## config.mk

```make
export PLATFORM = asap7
export DESIGN_NAME = radar_sweep_scheduler
export DESIGN_NICKNAME = d
export VERILOG_FILES = /design/src/rtl/radar_sweep_scheduler.sv
export SDC_FILE = /design/constraint.sdc
export NUM_CORES = 1
export LEC_CHECK = 0
export ABC_CLOCK_PERIOD_IN_PS = 380
export BUFFER_PORTS_ARGS = -buffer_cell BUFx2_ASAP7_75t_R
export CAP_MARGIN = 20
export CORE_AREA = 3 3 12.9 13.1
export CORNER = BC
export DETAILED_ROUTE_END_ITERATION = 8
export DIE_AREA = 0 0 15.9 16.1
export MAX_ROUTING_LAYER = M5
export PLACE_DENSITY = 0.9
export SETUP_SLACK_MARGIN = 50.0
export SLEW_MARGIN = 30
export SYNTH_ARGS = -nofsm -noshare
export SYNTH_HDL_FRONTEND = slang
export SYNTH_SLANG_ARGS = --single-unit
export TNS_END_PERCENT = 30
```

## constraint.sdc

```tcl
# times in ps, capacitances in fF
create_clock -name clk -period 380 [get_ports clk]
set_input_delay 57 -clock clk [delete_from_list [all_inputs] [get_ports clk]]
set_output_delay 57 -clock clk [all_outputs]
set_load 0.5 [all_outputs]
```

## src/rtl/radar_sweep_scheduler.sv

```systemverilog
// rtl/radar_sweep_scheduler.sv - ping-pong servo sweep and ultrasonic measurement sequencer
module radar_sweep_scheduler #(
    parameter int N_STEPS        = 19,
    parameter int STEP_DEG       = 10,
    parameter int SETTLE_CYCLES  = 1000000,
    parameter int INIT_HOLD      = 100,
    parameter int TIMEOUT_CYCLES = 1500000
) (
    input  logic       clk,
    input  logic       rst_n,
    input  logic       enable,
    input  logic       meas_done,
    input  logic [8:0] meas_dist,
    output logic       meas_init,
    output logic [7:0] angle,
    output logic       sweep_dir,
    output logic       busy,
    output logic       res_valid,
    output logic [7:0] res_angle,
    output logic [8:0] res_dist,
    output logic       res_timeout
);

    localparam int IW = (N_STEPS > 1) ? $clog2(N_STEPS) : 1;
    localparam logic [IW-1:0] LAST_IDX = IW'(N_STEPS - 1);

    localparam logic [2:0] S_IDLE   = 3'd0;
    localparam logic [2:0] S_SETTLE = 3'd1;
    localparam logic [2:0] S_TRIG   = 3'd2;
    localparam logic [2:0] S_WAIT   = 3'd3;
    localparam logic [2:0] S_REPORT = 3'd4;
    localparam logic [2:0] S_STEP   = 3'd5;

    logic [2:0]    state_q, state_d;
    logic [31:0]   cnt_q, cnt_d;
    logic [IW-1:0] idx_q, idx_d, idx_step;
    logic          dir_q, dir_d, dir_step;
    logic [7:0]    angle_q, angle_d;
    logic          init_q, init_d;
    logic          rv_q, rv_d;
    logic [7:0]    rangle_q, rangle_d;
    logic [8:0]    rdist_q, rdist_d;
    logic          rto_q, rto_d;
    logic [2:0]    sync_q, sync_d;
    logic          done_rise;
    logic [15:0]   angle_prod;

    // sync_q[1] is the synchronised level, sync_q[2] its previous value
    assign sync_d    = {sync_q[1:0], meas_done};
    assign done_rise = sync_q[1] & ~sync_q[2];

    // Endpoints reverse direction so each end is visited once per turnaround
    always_comb begin
        idx_step = idx_q;
        dir_step = dir_q;
        if (N_STEPS > 1) begin
            if (dir_q && idx_q == LAST_IDX) begin
                dir_step = 1'b0;
                idx_step = idx_q - 1'b1;
            end else if (!dir_q && idx_q == '0) begin
                dir_step = 1'b1;
                idx_step = IW'(1);
            end else if (dir_q) begin
                idx_step = idx_q + 1'b1;
            end else begin
                idx_step = idx_q - 1'b1;
            end
        end
    end

    assign angle_prod = 16'(idx_step) * 16'(STEP_DEG);

    always_comb begin
        state_d  = state_q;
        cnt_d    = cnt_q;
        idx_d    = idx_q;
        dir_d    = dir_q;
        angle_d  = angle_q;
        init_d   = init_q;
        rv_d     = 1'b0;
        rangle_d = rangle_q;
        rdist_d  = rdist_q;
        rto_d    = rto_q;
        case (state_q)
            S_IDLE: begin
                if (enable) begin
                    state_d = S_SETTLE;
                    cnt_d   = '0;
                end
            end
            S_SETTLE: begin
                if (cnt_q == 32'(SETTLE_CYCLES - 1)) begin
                    state_d = S_TRIG;
                    cnt_d   = '0;
                end else begin
                    cnt_d = cnt_q + 32'd1;
                end
            end
            S_TRIG: begin
                if (cnt_q == 32'(INIT_HOLD)) begin
                    init_d  = 1'b0;
                    state_d = S_WAIT;
                    cnt_d   = '0;
                end else begin
                    init_d = 1'b1;
                    cnt_d  = cnt_q + 32'd1;
                end
            end
            S_WAIT: begin
                // A done edge on the final timeout cycle still reports the distance
                if (done_rise) begin
                    state_d  = S_REPORT;
                    rdist_d  = meas_dist;
                    rto_d    = 1'b0;
                    rangle_d = angle_q;
                end else if (cnt_q == 32'(TIMEOUT_CYCLES - 1)) begin
                    state_d  = S_REPORT;
                    rdist_d  = 9'h1FF;
                    rto_d    = 1'b1;
                    rangle_d = angle_q;
                end else begin
                    cnt_d = cnt_q + 32'd1;
                end
            end
            S_REPORT: begin
                rv_d    = 1'b1;
                state_d = S_STEP;
            end
            S_STEP: begin
                idx_d   = idx_step;
                dir_d   = dir_step;
                angle_d = angle_prod[7:0];
                cnt_d   = '0;
                state_d = enable ? S_SETTLE : S_IDLE;
            end
            default: begin
                state_d = S_IDLE;
                init_d  = 1'b0;
            end
        endcase
    end

    always_ff @(posedge clk or negedge rst_n) begin
        if (!rst_n) begin
            state_q  <= S_IDLE;
            cnt_q    <= '0;
            idx_q    <= '0;
            dir_q    <= 1'b1;
            angle_q  <= '0;
            init_q   <= 1'b0;
            rv_q     <= 1'b0;
            rangle_q <= '0;
            rdist_q  <= '0;
            rto_q    <= 1'b0;
            sync_q   <= '0;
        end else begin
            state_q  <= state_d;
            cnt_q    <= cnt_d;
            idx_q    <= idx_d;
            dir_q    <= dir_d;
            angle_q  <= angle_d;
            init_q   <= init_d;
            rv_q     <= rv_d;
            rangle_q <= rangle_d;
            rdist_q  <= rdist_d;
            rto_q    <= rto_d;
            sync_q   <= sync_d;
        end
    end

    assign meas_init   = init_q;
    assign angle       = angle_q;
    assign sweep_dir   = dir_q;
    assign busy        = (state_q != S_IDLE);
    assign res_valid   = rv_q;
    assign res_angle   = rangle_q;
    assign res_dist    = rdist_q;
    assign res_timeout = rto_q;

endmodule

```

* Word-level counts from Yosys, hierarchy flattened
Index checks and enable logic that the tools add are counted.
** Storage, ports and cells
- Register bits :: 71
- Output and inout port bits :: 30
- Word-level logic and storage cells :: 73
- Input bits :: 13
** Operators by class
- Multiply operators :: 1
- Bitwise operators :: 2
- Add/subtract/negate cells :: 3
- Equality and inequality tests :: 15
- Reductions and logical operators :: 14
- Multiplexer cells :: 27
** Operator list (number)
- two-way mux 32 bit :: 5
- case mux 32 bit (5 select lines) :: 1
- adder 32 x 1 -> 32 bit, second input constant :: 1
- equality test 32 x 20 -> 1 bit, second input constant :: 1
- equality test 32 x 21 -> 1 bit, second input constant :: 1
- equality test 32 x 7 -> 1 bit, second input constant :: 1
- two-way mux 9 bit :: 2
- case mux 3 bit (6 select lines) :: 1
- two-way mux 8 bit :: 2
- two-way mux 3 bit :: 5
- two-way mux 5 bit :: 3
- != test 2 bit, second input constant :: 5
- AND reduction 4 bit :: 2
- multiplier 5 x 3 -> 7 bit, second input constant :: 1
- two-way mux 1 bit :: 7
- equality test 3 x 2 -> 1 bit, second input constant :: 2
- equality test 3 bit, second input constant :: 2
- adder 5 x 1 -> 5 bit, second input constant :: 1
- equality test 5 bit, second input constant :: 1
- zero test 5 bit :: 1
- nonzero test 5 bit :: 1
- OR reduction 5 bit :: 1
- subtractor 5 x 1 -> 5 bit, second input constant :: 1
- AND reduction 2 bit :: 2
- other kinds (10) :: 12

* Logic depth before layout (Yosys ltp)
Gate-level depths: netlist (run 1).
- Depth in word-level cells :: 5
- Depth in mapped cells :: 10
- Gate-level depth less buffers :: 9

* Worst setup path after synthesis (run 1)
OpenSTA, ideal clock, no wires.
- Path type :: register to register
- From :: reg cnt_q[14]
- To :: reg cnt_q[27]
- Path slack :: 118.3 ps
- Clock period less this slack :: 261.7 ps
- Setup time :: 14.5 ps
- Path buffers :: 0
- Data required time :: 365.5 ps
- Stages on the path, launching flop included :: 7
- Arrival time :: 247.1 ps
- Cells stage by stage :: DFFASRHQNx1 > OR5x1 > OR4x1 > OR4x2 > OR3x2 > XOR2x2 > AND2x4
** On the way
- Word-level cells in the longest chain between the ends :: 4
- Elaborated cells between the ends (all ways) :: 11
- Those cells by class :: add/sub (1); eq/ne (4); mux (5); reduce/logical (1)
** Ends and longest elaborated chain
- start: declaration :: line 35 : logic [31:0] cnt_q, cnt_d;
- start signal: assignment :: line 158 : cnt_q <= cnt_d;
- adder 32 x 1 -> 32 bit :: line 96, 106, 122
- two-way mux 32 bit :: line 116 : end else if (cnt_q == 32'(TIMEOUT_CYCLES - 1)) begin
- two-way mux 32 bit :: line 111 : if (done_rise) begin
- case mux 32 bit (5 select lines) :: line 84 : case (state_q)
Several ways; a longest one is shown, not always the timed one. The select of a mux whose other input is x is not followed.
A chain may end at the register's enable or synchronous reset.

* Worst setup path after layout (run 1)
- From :: reg state_q[0]
- To :: reg cnt_q[18]
** On the way
- Word-level cells in the longest chain between the ends :: 3
- Elaborated cells between the ends (all ways) :: 11
- Those cells by class :: eq/ne (7); mux (1); reduce/logical (3)
** Ends and longest elaborated chain
- start: declaration :: line 34 : logic [2:0] state_q, state_d;
- start signal: assignment :: line 157 : state_q <= state_d;
- equality test 3 x 2 -> 1 bit, or another cell as far along :: line 84
- nonzero test 5 bit (no line) / != test 2 bit (equally long branches)
- AND reduction 4 bit (no line)
Several ways; a longest one is shown, not always the timed one.

==> results of run 1 <==
-- metrics by stage --
step / total power (uW) / hold WS (ps) / setup slack, ps / util, %
floorplan: 850 / 30.8 / 118 / -
global placement: 914 / 31.2 / 101 / 64.9
detailed placement: 924 / 32.3 / 94.9 / 64.9
CTS: 1080 / 6.68 / 92.0 / 66.3
global route: 1120 / 3.74 / 82.7 / 66.3
finish: 1080 / 7.63 / 86.9 / 66.3
-- worst max-delay path, cell delays in order (launching register included) --
cell and delay, ps:
DFFASRHQNx1 72, INVx1 23, AND5x1 24, AO221x1 40, OR3x1 46, BUFx3 34
OAI21x1 14, OA211x2 21
-- final timing paths --
kind                                        start                     to  slack (ps)
max                        state_q[0]$_DFFE_PN0P_  cnt_q[18]$_DFFE_PN0P_          87
min                                     meas_done    sync_q[0]$_DFF_PN0_           8
max reg2reg                state_q[0]$_DFFE_PN0P_  cnt_q[18]$_DFFE_PN0P_          87
min reg2reg                   sync_q[0]$_DFF_PN0_    sync_q[1]$_DFF_PN0_          32
max in group asynchronous                   rst_n    sync_q[2]$_DFF_PN0_         270
min in group asynchronous                   rst_n   angle[7]$_DFFE_PN0P_          21
-- logic make-up (layout without fill, tap and decap cells) --
kind of cell    count (synthesis)  after routing  share of synthesized area, %
simple gates                  124            124                          21.6
compound gates                 98             98                          20.1
buf+inv                        81            109                          8.78
flops                          68             68                          45.6
xor+xnor                       10             10                          2.84
fa+ha+maj                       3              3                         0.826
other cells                     2             70                         0.155
-- metal layers --
layer / GRT usage, % / part of all wire [%] / vias up
M2: 11.3 / 36 / 2126
M5: 1.49 / 2.9 / 0
M6: - / 0 / 0
M3: 10.1 / 52 / 239
M7: - / 0 / -
M1: - / - / 1449
M4: 1.27 / 8.5 / 40
-- state kept, by name (all words and copies together) (netlist names) --
register / count
angle: 5
cnt_q: 32
idx_q: 5
meas_init: 1
res_angle: 7
res_dist: 9
res_timeout: 1
res_valid: 1
state_q: 3
sweep_dir: 1
sync_q: 3
-- synthesized netlist by cell type, types with 7 or more instances --
library cell and number:
INVx1 52, DFFASRHQNx1 68, XNOR2x2 7, AND4x1 10, BUFx2 22, NOR2x1 12
AND3x1 12, AO21x1 10, OAI21x1 26, OA211x2 22, OR3x1 25, OR2x2 8
AND5x1 7, AND2x2 10, OA21x2 20, OA22x2 9, NAND2x1 17
-- area by class of cell --
type	instances	share of cell area, %
tie	70	4.83
tap	72	3.31
clock buffer	12	1.80
sequential	68	40.7
inverter	52	3.59
timing repair buffer	42	4.88
clock inverter	3	0.391
multi-input combinational	235	40.5
-- where the power goes --
part,switching [uW],internal (uW),leakage [uW],total (uW)
Clock,95.9,69.0,0.000995,165
Sequential,86.4,307,0.00737,393
Combinational,250,269,0.0207,519
==> impl_summary.txt, run 1 <==
----------------------------------------------------
[Outcome]
  Result of the run ... completed

[Floorplanning]
  Number of placement rows ... 36
  I/O pin count ... 43
  Overall die height ... 16.1 um
  Full die area ... 256 sq um
  Initial standard-cell utilization of the core ... around three fifths
  Die span in x ... 15.9 um
  Core Box Area ... 95.5 sq um

[Power and ir drop]
  Leakage power of the design ... 0.0291 uW
  P per Cell Area ... 17000 mW/mm^2
  Peak supply drop ... 7.23 mV

[Detailed routing]
  Routed wire length ... 1.06 mm
  Initial DRC count ... between 100 and 150
  DRT M2 WL ... approximately 380 um
  Remaining number of nets flagged by the antenna check after routing ... 0
  Via-to-Cell Ratio ... 6.96
  DRC errors left ... 0
  Routed M3 length ... approximately 560 um
  Via count ... around 3.9k
  DR WL/cell ... 1.91 um
  M4 WL ... 90 um
  Count of TritonRoute iterations in the first routing pass ... 4

[Timing]
  # setup viols final ... 0
  Clk_skew ... 4.22 ps
  Final cycle utilization of the critical path ... approximately 77%
  Setup repair after global routing missed its margin ... no
  Setup Total Neg Slack ... 0 ps
  Hold Vio Cnt, Final ... 0
  Slew Limit Headroom ... 58.9%
  Post-layout min period ... 293 ps
  Achievable Freq ... 3410 MHz
  Worst-Margin Slew ... 132 ps
  Number of max-slew violations in the final report ... 0

[Synth]
  Cell area after technology mapping ... 56.5 sq um
  Top cells by area in the synthesized netlist ... DFFASRHQNx1 46%, OAI21x1 5.4%, OA211x2 4.5%
  Warnings from Yosys ... 1
  Library cell with the largest summed area after synthesis ... DFFASRHQNx1
  Synthesized instance count ... 386
  Synth top area share ... approximately 46%
  Fraction of the yosys area taken by sequential cells ... 45.6%
  Netlist cell types ... 38
  Seq cells post-synth ... 68
  Top flip-flop cell by instance count after synthesis ... DFFASRHQNx1
  Async set-reset flop share out of synthesis ... 100%
  Average footprint of a synthesized cell ... 0.146 sq um

[Clock network]
  Clock sink count ... 68
  Hold bufs inserted after CTS ... 0
  Clock tree from TritonCTS ... done
  CTS Buf Count ... 9
  Post-CTS setup buffers ... 0
  Post-CTS clock slew at the launch and capture registers of the worst setup and hold paths ... 24 ps
  Clock root buffer ... BUFx2
  Post_cts resized ... 0
  Longest Clk Path Bufs ... 2
  Clock latency of the later-clocked register in the worst-skew pair ... 46 ps
  Total number of H-tree levels ... 3

[Global routing]
  Number of global-route vias before repair ... between 3k and 4k
  GR Overflow Total ... 0
  GRT Overall Usage ... 6.49%
  First-pass GRT wire length ... 1.70 mm
  Maximum number of pins on one net before global-route repair ... 36

[Cells and area]
  Sequential standard cell area ... 25.8 sq um
  Design Area, Final ... between 60 and 70 sq um
  Fraction of final layout cells with drive strength greater than 1 ... 30.3%
  Antenna diode count ... 0
  Layout-stage area growth over the synthesis result ... 12.2%
  Top library cells by usage in the layout, fill and taps aside ... 68 x DFFASRHQNx1, 68 x TIEHIx1, 52 x INVx1
  Multi-input gate area in the final layout ... 25.7 sq um
  Non-filler instance count after layout ... roughly 550
  Layout filler cell count ... 451
  Number of nets at the end of the flow ... 492

[Setup path]
  Endpoint type of the worst setup path ... register
  Largest fanout on the critical path ... 17
  Critical path data required time ... 413 ps
  Crit path launch type ... register
  Critical path start-end classification ... reg -> reg
  Crit path DAT ... between 300 and 400 ps
  Register-to-Register Path Depth ... 7

[Placed design]
  IO Port Bufs ... 40
  Weighted congestion at the end of routability-driven global placement ... a little under 0.6
  HPWL Detailed ... 793 um
  Total placed cells including tap cells ... around 540
  Cell area after placement ... ~62 sq um

[Job]
  Number of violations of the max-capacitance limit ... 0

[Min path]
  Worst hold path class ... in -> reg
  Number of stages on the worst hold path ... 1

----------------------------------------------------
No activity file was read; power rests on OpenSTA's default activity.
==> run 2: changes to the inputs <==
Settings changed: ABC_CLOCK_PERIOD_IN_PS 380 to 270.
Clock period 380 ps to 270 ps, I/O delays scaled along.
==> run 2 against run 1 <==
Against the previous run: die area stayed put; design area increased by 13%; cell count increased by 14%; critical path depth up 1; clock-buffer cell count decreased by 3; highest routed layer unchanged.
==> impl_summary.txt, run 2 (same netlist as run 1, synthesis figures left out) <==
----------------------------------------------------
[Clock network]
  Clock tree from TritonCTS ... done (unchanged)
  Clock root buffer ... BUFx2 (unchanged)
  Clock sink count ... 68 (unchanged)
  Longest Clk Path Bufs ... 2 (unchanged)
  CTS Buf Count ... 9 (unchanged)
  Total number of H-tree levels ... 3 (unchanged)
  Post-CTS clock slew at the launch and capture registers of the worst setup and hold paths ... 30 ps (was 24 ps)
  Clock latency of the later-clocked register in the worst-skew pair ... 49 ps (was 46 ps)

[Detailed routing]
  Count of TritonRoute iterations in the first routing pass ... 4 (unchanged)
  Routed wire length ... 1.35 mm (was 1.06 mm)
  DR WL/cell ... 2.13 um (was 1.91 um)
  Initial DRC count ... 194 (was 125)
  Via count ... 4523 (was 3854)
  DRC errors left ... 0 (unchanged)
  Via-to-Cell Ratio ... 7.15 (was 6.96)
  Remaining number of nets flagged by the antenna check after routing ... 0 (unchanged)

[Floorplanning]
  Initial standard-cell utilization of the core ... 59.1% (unchanged)
  Die span in x ... 15.9 um (unchanged)
  Overall die height ... 16.1 um (unchanged)
  Core Box Area ... 95.5 sq um (unchanged)
  I/O pin count ... 43 (unchanged)
  Number of placement rows ... 36 (unchanged)
  Full die area ... 256 sq um (unchanged)

[Power and ir drop]
  Leakage power of the design ... 0.0398 uW (was 0.0291 uW)
  P per Cell Area ... 24700 mW/mm^2 (was 17000 mW/mm^2)
  Peak supply drop ... 10.4 mV (was 7.23 mV)
  Final Total Pwr ... 1770 uW (was 1080 uW)

[Min path]
  Worst hold path class ... in -> reg (unchanged)
  Worst min-delay path startpoint ... meas_dist[0] (was meas_done)
  Hold worst-path end ... res_dist[0]$_DFFE_PN0P_ (was sync_q[0]$_DFF_PN0_)
  Number of stages on the worst hold path ... 2 (was 1)

[Global routing]
  GR Overflow Total ... 0 (unchanged)
  Most congested layer reported by global routing ... M2 (unchanged)
  M4 capacity usage during global routing ... 1.27% (unchanged)
  Number of global-route vias before repair ... 3969 (was 3459)
  First-pass GRT wire length ... 2.01 mm (was 1.70 mm)
  GRT Overall Usage ... 7.69% (was 6.49%)
  GR M3 Demand/Resource ... 12.9% (was 10.1%)
  Grt M2 use ... 13.0% (was 11.3%)
  Maximum number of pins on one net before global-route repair ... 43 (was 36)

[Cells and area]
  Number of nets at the end of the flow ... 570 (was 492)
  Fraction of final layout cells with drive strength greater than 1 ... 41.5% (was 30.3%)
  Multi-input gate area in the final layout ... 27.1 sq um (was 25.7 sq um)
  Layout-stage area growth over the synthesis result ... 26.7% (was 12.2%)
  Antenna diode count ... 0 (unchanged)
  Sequential standard cell area ... 25.8 sq um (unchanged)
  Flip-flop count of the largest register after layout ... 32 (unchanged)
  Layout filler cell count ... 367 (was 451)
  Register ranked first by flip-flop count ... cnt_q (unchanged)
  Top library cells by usage in the layout, fill and taps aside ... 68 x DFFASRHQNx1, 68 x TIEHIx1, 60 x BUFx3 (was 68 x DFFASRHQNx1, 68 x TIEHIx1, 52 x INVx1)

[Placed design]
  Weighted congestion at the end of routability-driven global placement ... 0.636 (was 0.587)
  HPWL Detailed ... 847 um (was 793 um)
  IO Port Bufs ... 40 (unchanged)
  Post-Place Worst Slack ... 10.5 ps (was 94.9 ps)

[Setup path]
  Critical path start-end classification ... reg -> reg (unchanged)
  RR Startpoint ... sweep_dir$_DFFE_PN1P_ (was state_q[0]$_DFFE_PN0P_)
  Reg-to-reg setup timing slack ... 23 ps (was 87 ps)
  Largest fanout on the critical path ... 5 (was 17)
  Capturing point of the worst reg2reg path ... angle[6]$_DFFE_PN0P_ (was cnt_q[18]$_DFFE_PN0P_)
  Register-to-Register Path Depth ... 8 (was 7)
  Crit path DAT ... 283 ps (was 326 ps)
  Crit path launch type ... register (unchanged)
  Endpoint type of the worst setup path ... register (unchanged)
  Critical path data required time ... 306 ps (was 413 ps)

[Timing]
  # setup viols final ... 0 (unchanged)
  Hold Vio Cnt, Final ... 0 (unchanged)
  Setup Total Neg Slack ... 0 ps (unchanged)
  Final worst hold slack ... 3.69 ps (was 7.63 ps)
  Post-layout min period ... 247 ps (was 293 ps)
  Setup repair after global routing missed its margin ... yes (was no)
  Achievable Freq ... 4040 MHz (was 3410 MHz)
  Worst-Margin Slew ... 145 ps (was 132 ps)
  Slew Limit Headroom ... 54.7% (was 58.9%)
  Final cycle utilization of the critical path ... 91.6% (was 77.1%)
  Clk_skew ... 5.82 ps (was 4.22 ps)
  Worst path setup slack after routing ... 22.6 ps (was 86.9 ps)
  Number of max-slew violations in the final report ... 0 (unchanged)

[Job]
  Number of violations of the max-capacitance limit ... 0 (unchanged)

[Outcome]
  Result of the run ... completed (unchanged)

----------------------------------------------------
-- run 2: what timing repair did --
item                       CTS  global route
cloned                       3             1
setup endpoints to repair   53            56
setup buffers               35             8
hold endpoints to repair     1             8
hold buffers                 1             8
pin swaps                   24            17
gates resized for setup      9             8
-- run 2: area by class of cell --
class                   instances  area share, %
multi-input cells             238           37.9
flip-flops and latches         68           36.0
repair buffers                117           13.9
tie cells                      70           4.28
inverters                      52           3.22
well taps                      72           2.93
clock buffers                   9          0.917
clock inverters                 7          0.876
-- run 2: how the worst max path moves through the flow --
stage,startpoint,depth (start not counted),slack [ps],endpoint
2_1_floorplan,cnt_q[11]$_DFFE_PN0P_,6,11,cnt_q[27]$_DFFE_PN0P_
3_3_place_gp,idx_q[0]$_DFFE_PN0P_,9,18,angle[5]$_DFFE_PN0P_
3_5_place_dp,idx_q[0]$_DFFE_PN0P_,9,11,angle[5]$_DFFE_PN0P_
4_1_cts,idx_q[3]$_DFFE_PN0P_,8,26,angle[5]$_DFFE_PN0P_
5_1_grt,sweep_dir$_DFFE_PN1P_,8,16,angle[6]$_DFFE_PN0P_
6_report,sweep_dir$_DFFE_PN1P_,8,23,angle[6]$_DFFE_PN0P_
-- run 2: critical path, stage by stage, from the launching register on --
cell and delay (ps):
DFFASRHQNx1 60, NOR3x1 25, OR3x1 26, OA211x2 31
INVx2 10, FAx1 19, MAJx2 25, XOR2x2 24
AO21x1 14
-- run 2: power breakdown --
| group | internal [uW] | switching [uW] |
|---|---|---|
| logic | 532 | 511 |
| clock network | 64.2 | 162 |
| registers | 432 | 65.5 |
| total | 1030 | 739 |
-- run 2: routing by layer --
| layer | up-vias | wire length (um) |
|---|---|---|
| M1 | 1608 | - |
| M2 | 2444 | 412 |
| M3 | 410 | 740 |
| M4 | 61 | 155 |
| M5 | 0 | 42 |
| M6 | 0 | 0 |
| M7 | - | 0 |
-- run 2: stage by stage --
| step | utilization [%] | instances | cell area (sq um) |
|---|---|---|---|
| 2_1_floorplan | - | 454 | 60.0 |
| 3_3_place_gp | 67.2 | 561 | 64.2 |
| 3_5_place_dp | 67.2 | 561 | 64.2 |
| 4_1_cts | 72.7 | 616 | 69.5 |
| 5_1_grt | 74.9 | 633 | 71.5 |
| 6_report | 74.9 | 633 | 71.5 |
==> run 3: changes to the inputs <==
Settings changed: PLACE_DENSITY 0.9 to unset, PLACE_DENSITY_LB_ADDON set to 0.2.
==> run 3 against run 2 <==
Against the previous run: clock skew shrank 0.76 ps; design area is 1.6% higher; setup slack better by 1.2 ps; wire length is 3.9% lower; via count fell by 2.3%; global-route usage about the same; sequential power shrank 1%.
==> impl_summary.txt, run 3 (same netlist as run 1, synthesis figures left out) <==
----------------------------------------------------
[Timing]
  Hold Vio Cnt, Final ... 0 (unchanged)
  Worst-Margin Slew ... 103 ps (was 145 ps)
  Setup Total Neg Slack ... 0 ps (unchanged)
  Setup repair after global routing missed its margin ... yes (unchanged)
  Slew Limit Headroom ... 67.7% (was 54.7%)
  Number of max-slew violations in the final report ... 0 (unchanged)
  Final cycle utilization of the critical path ... 91.2% (was 91.6%)
  # setup viols final ... 0 (unchanged)
  Achievable Freq ... 4060 MHz (was 4040 MHz)
  Worst path setup slack after routing ... 23.7 ps (was 22.6 ps)
  Post-layout min period ... 246 ps (was 247 ps)
  Clk_skew ... 5.06 ps (was 5.82 ps)

[Detailed routing]
  Count of TritonRoute iterations in the first routing pass ... 7 (was 4)
  DR WL/cell ... 2.06 um (was 2.13 um)
  DRC errors left ... 0 (unchanged)
  Routed wire length ... 1.30 mm (was 1.35 mm)
  Via-to-Cell Ratio ... 7.01 (was 7.15)
  Remaining number of nets flagged by the antenna check after routing ... 0 (unchanged)
  Via count ... 4421 (was 4523)
  Initial DRC count ... 86 (was 194)

[Clock network]
  Total number of H-tree levels ... 3 (unchanged)
  CTS Buf Count ... 9 (unchanged)
  Clock tree from TritonCTS ... done (unchanged)
  Clock root buffer ... BUFx2 (unchanged)
  Clock sink count ... 68 (unchanged)
  Post-CTS clock slew at the launch and capture registers of the worst setup and hold paths ... 28 ps (was 30 ps)
  Clock latency of the later-clocked register in the worst-skew pair ... 48 ps (was 49 ps)
  Longest Clk Path Bufs ... 2 (unchanged)

[Placed design]
  Weighted congestion at the end of routability-driven global placement ... 0.617 (was 0.636)
  IO Port Bufs ... 40 (unchanged)
  HPWL Detailed ... 834 um (was 847 um)
  Total placed cells including tap cells ... 560 (was 561)
  Post-Place Worst Slack ... 11.5 ps (was 10.5 ps)

[Power and ir drop]
  Peak supply drop ... 8.42 mV (was 10.4 mV)
  P per Cell Area ... 24900 mW/mm^2 (was 24700 mW/mm^2)
  Leakage power of the design ... 0.0415 uW (was 0.0398 uW)
  Final Total Pwr ... 1810 uW (was 1770 uW)

[Job]
  Number of violations of the max-capacitance limit ... 0 (unchanged)

[Floorplanning]
  Core Box Area ... 95.5 sq um (unchanged)
  Overall die height ... 16.1 um (unchanged)
  Initial standard-cell utilization of the core ... 59.1% (unchanged)
  Full die area ... 256 sq um (unchanged)
  Number of placement rows ... 36 (unchanged)
  I/O pin count ... 43 (unchanged)
  Die span in x ... 15.9 um (unchanged)

[Setup path]
  Critical path start-end classification ... reg -> reg (unchanged)
  Endpoint type of the worst setup path ... register (unchanged)
  Kind of cell adding the most delay to the critical path ... simple AND/OR/NAND/NOR gates (was flip-flops)
  Critical path data required time ... 303 ps (was 306 ps)
  Most frequent cell on the critical path ... BUFx6f
  Reg-to-reg setup timing slack ... 24 ps (was 23 ps)
  Crit path launch type ... register (unchanged)
  Crit path DAT ... 279 ps (was 283 ps)
  Cell breakdown of the critical path ... BUFx6f > BUFx6f > INVx2 > AND5x1 > AND5x2 > OR3x2 > BUFx6f > NAND3x2 > BUFx3 > AND3x1 (was NOR3x1 > OR3x1 > OA211x2 > INVx2 > FAx1 > MAJx2 > XOR2x2 > AO21x1)
  Largest fanout on the critical path ... 7 (was 5)
  Buffers plus inverters on the worst setup path ... 5 (was 1)
  Standard cell with the maximum stage delay on the critical path ... DFFASRHQNx1 (unchanged)
  Max incr delay on CP ... 53 ps (was 60 ps)

[Cells and area]
  Top library cells by usage in the layout, fill and taps aside ... 68 x DFFASRHQNx1, 68 x TIEHIx1, 58 x BUFx3 (was 68 x DFFASRHQNx1, 68 x TIEHIx1, 60 x BUFx3)
  Layout-stage area growth over the synthesis result ... 28.7% (was 26.7%)
  Fraction of final layout cells with drive strength greater than 1 ... 42.6% (was 41.5%)
  Number of nets at the end of the flow ... 568 (was 570)
  Antenna diode count ... 0 (unchanged)
  Non-filler instance count after layout ... 631 (was 633)
  Flip-flop count of the largest register after layout ... 32 (unchanged)
  Register ranked first by flip-flop count ... cnt_q (unchanged)

[Global routing]
  Number of global-route vias before repair ... 3986 (was 3969)
  GR Overflow Total ... 0 (unchanged)
  GRT Overall Usage ... 7.72% (was 7.69%)
  First-pass GRT wire length ... 2.02 mm (was 2.01 mm)
  Maximum number of pins on one net before global-route repair ... 28 (was 43)

[Outcome]
  Result of the run ... completed (unchanged)

[Min path]
  Worst hold path class ... in -> reg (unchanged)

----------------------------------------------------
==> run 3: layout make-up <==
| cell class | instances | area [sq um] |
|---|---|---|
| Multi-Input combinational cell | 238 | 27.4 |
| Sequential cell | 68 | 25.8 |
| Fill cell | 442 | 22.9 |
| Timing Repair Buffer | 115 | 10.3 |
| Tie cell | 70 | 3.06 |
| Inverter | 52 | 2.32 |
| Tap cell | 72 | 2.10 |
| Clock buffer | 12 | 1.30 |
| Clock inverter | 4 | 0.350 |
==> run 3: metrics by stage <==
stage	cell area, sq um	util, %	hold WS [ps]
3_5_place_dp	64.0	67.0	31.1
2_1_floorplan	60.0	-	14.7
6_report	72.7	76.1	3.66
3_3_place_gp	64.0	67.0	31.1
4_1_cts	71.1	74.5	1.32
5_1_grt	72.7	76.1	0.836
==> run 3: power breakdown <==
group | internal (uW) | total, uW | switching (uW)
clock network | 122 | 270 | 148
registers | 432 | 492 | 60.0
logic | 539 | 1050 | 508
==> run 3: path summary, 6_finish.rpt <==
kind | from | end | depth (start not counted)
worst max-delay path | cnt_q[14]$_DFFE_PN0P_ | cnt_q[7]$_DFFE_PN0P_ | 10
worst min-delay path | meas_dist[2] | res_dist[2]$_DFFE_PN0P_ | 2
worst max register to register | cnt_q[14]$_DFFE_PN0P_ | cnt_q[7]$_DFFE_PN0P_ | 10
worst min register to register | sync_q[0]$_DFF_PN0_ | sync_q[1]$_DFF_PN0_ | 1
max in group asynchronous | rst_n | cnt_q[5]$_DFFE_PN0P_ | 2
min in group asynchronous | rst_n | cnt_q[8]$_DFFE_PN0P_ | 1
==> run 3: what timing repair did <==
action	in CTS	in global routing
gates resized for setup	17	9
pin swaps	23	20
setup buffers	40	9
setup endpoints to repair	54	55
gates cloned	4	0
hold buffers	1	1
hold endpoints to repair	1	1
==> run 3: per-layer routing <==
| layer | routed length [um] | up-vias | GRT usage [%] |
|---|---|---|---|
| M1 | - | 1604 | - |
| M2 | 447 | 2421 | 13.5 |
| M3 | 649 | 341 | 11.9 |
| M4 | 153 | 55 | 1.63 |
| M5 | 46 | 0 | 1.66 |
| M6 | 0 | 0 | - |
| M7 | 0 | - | - |
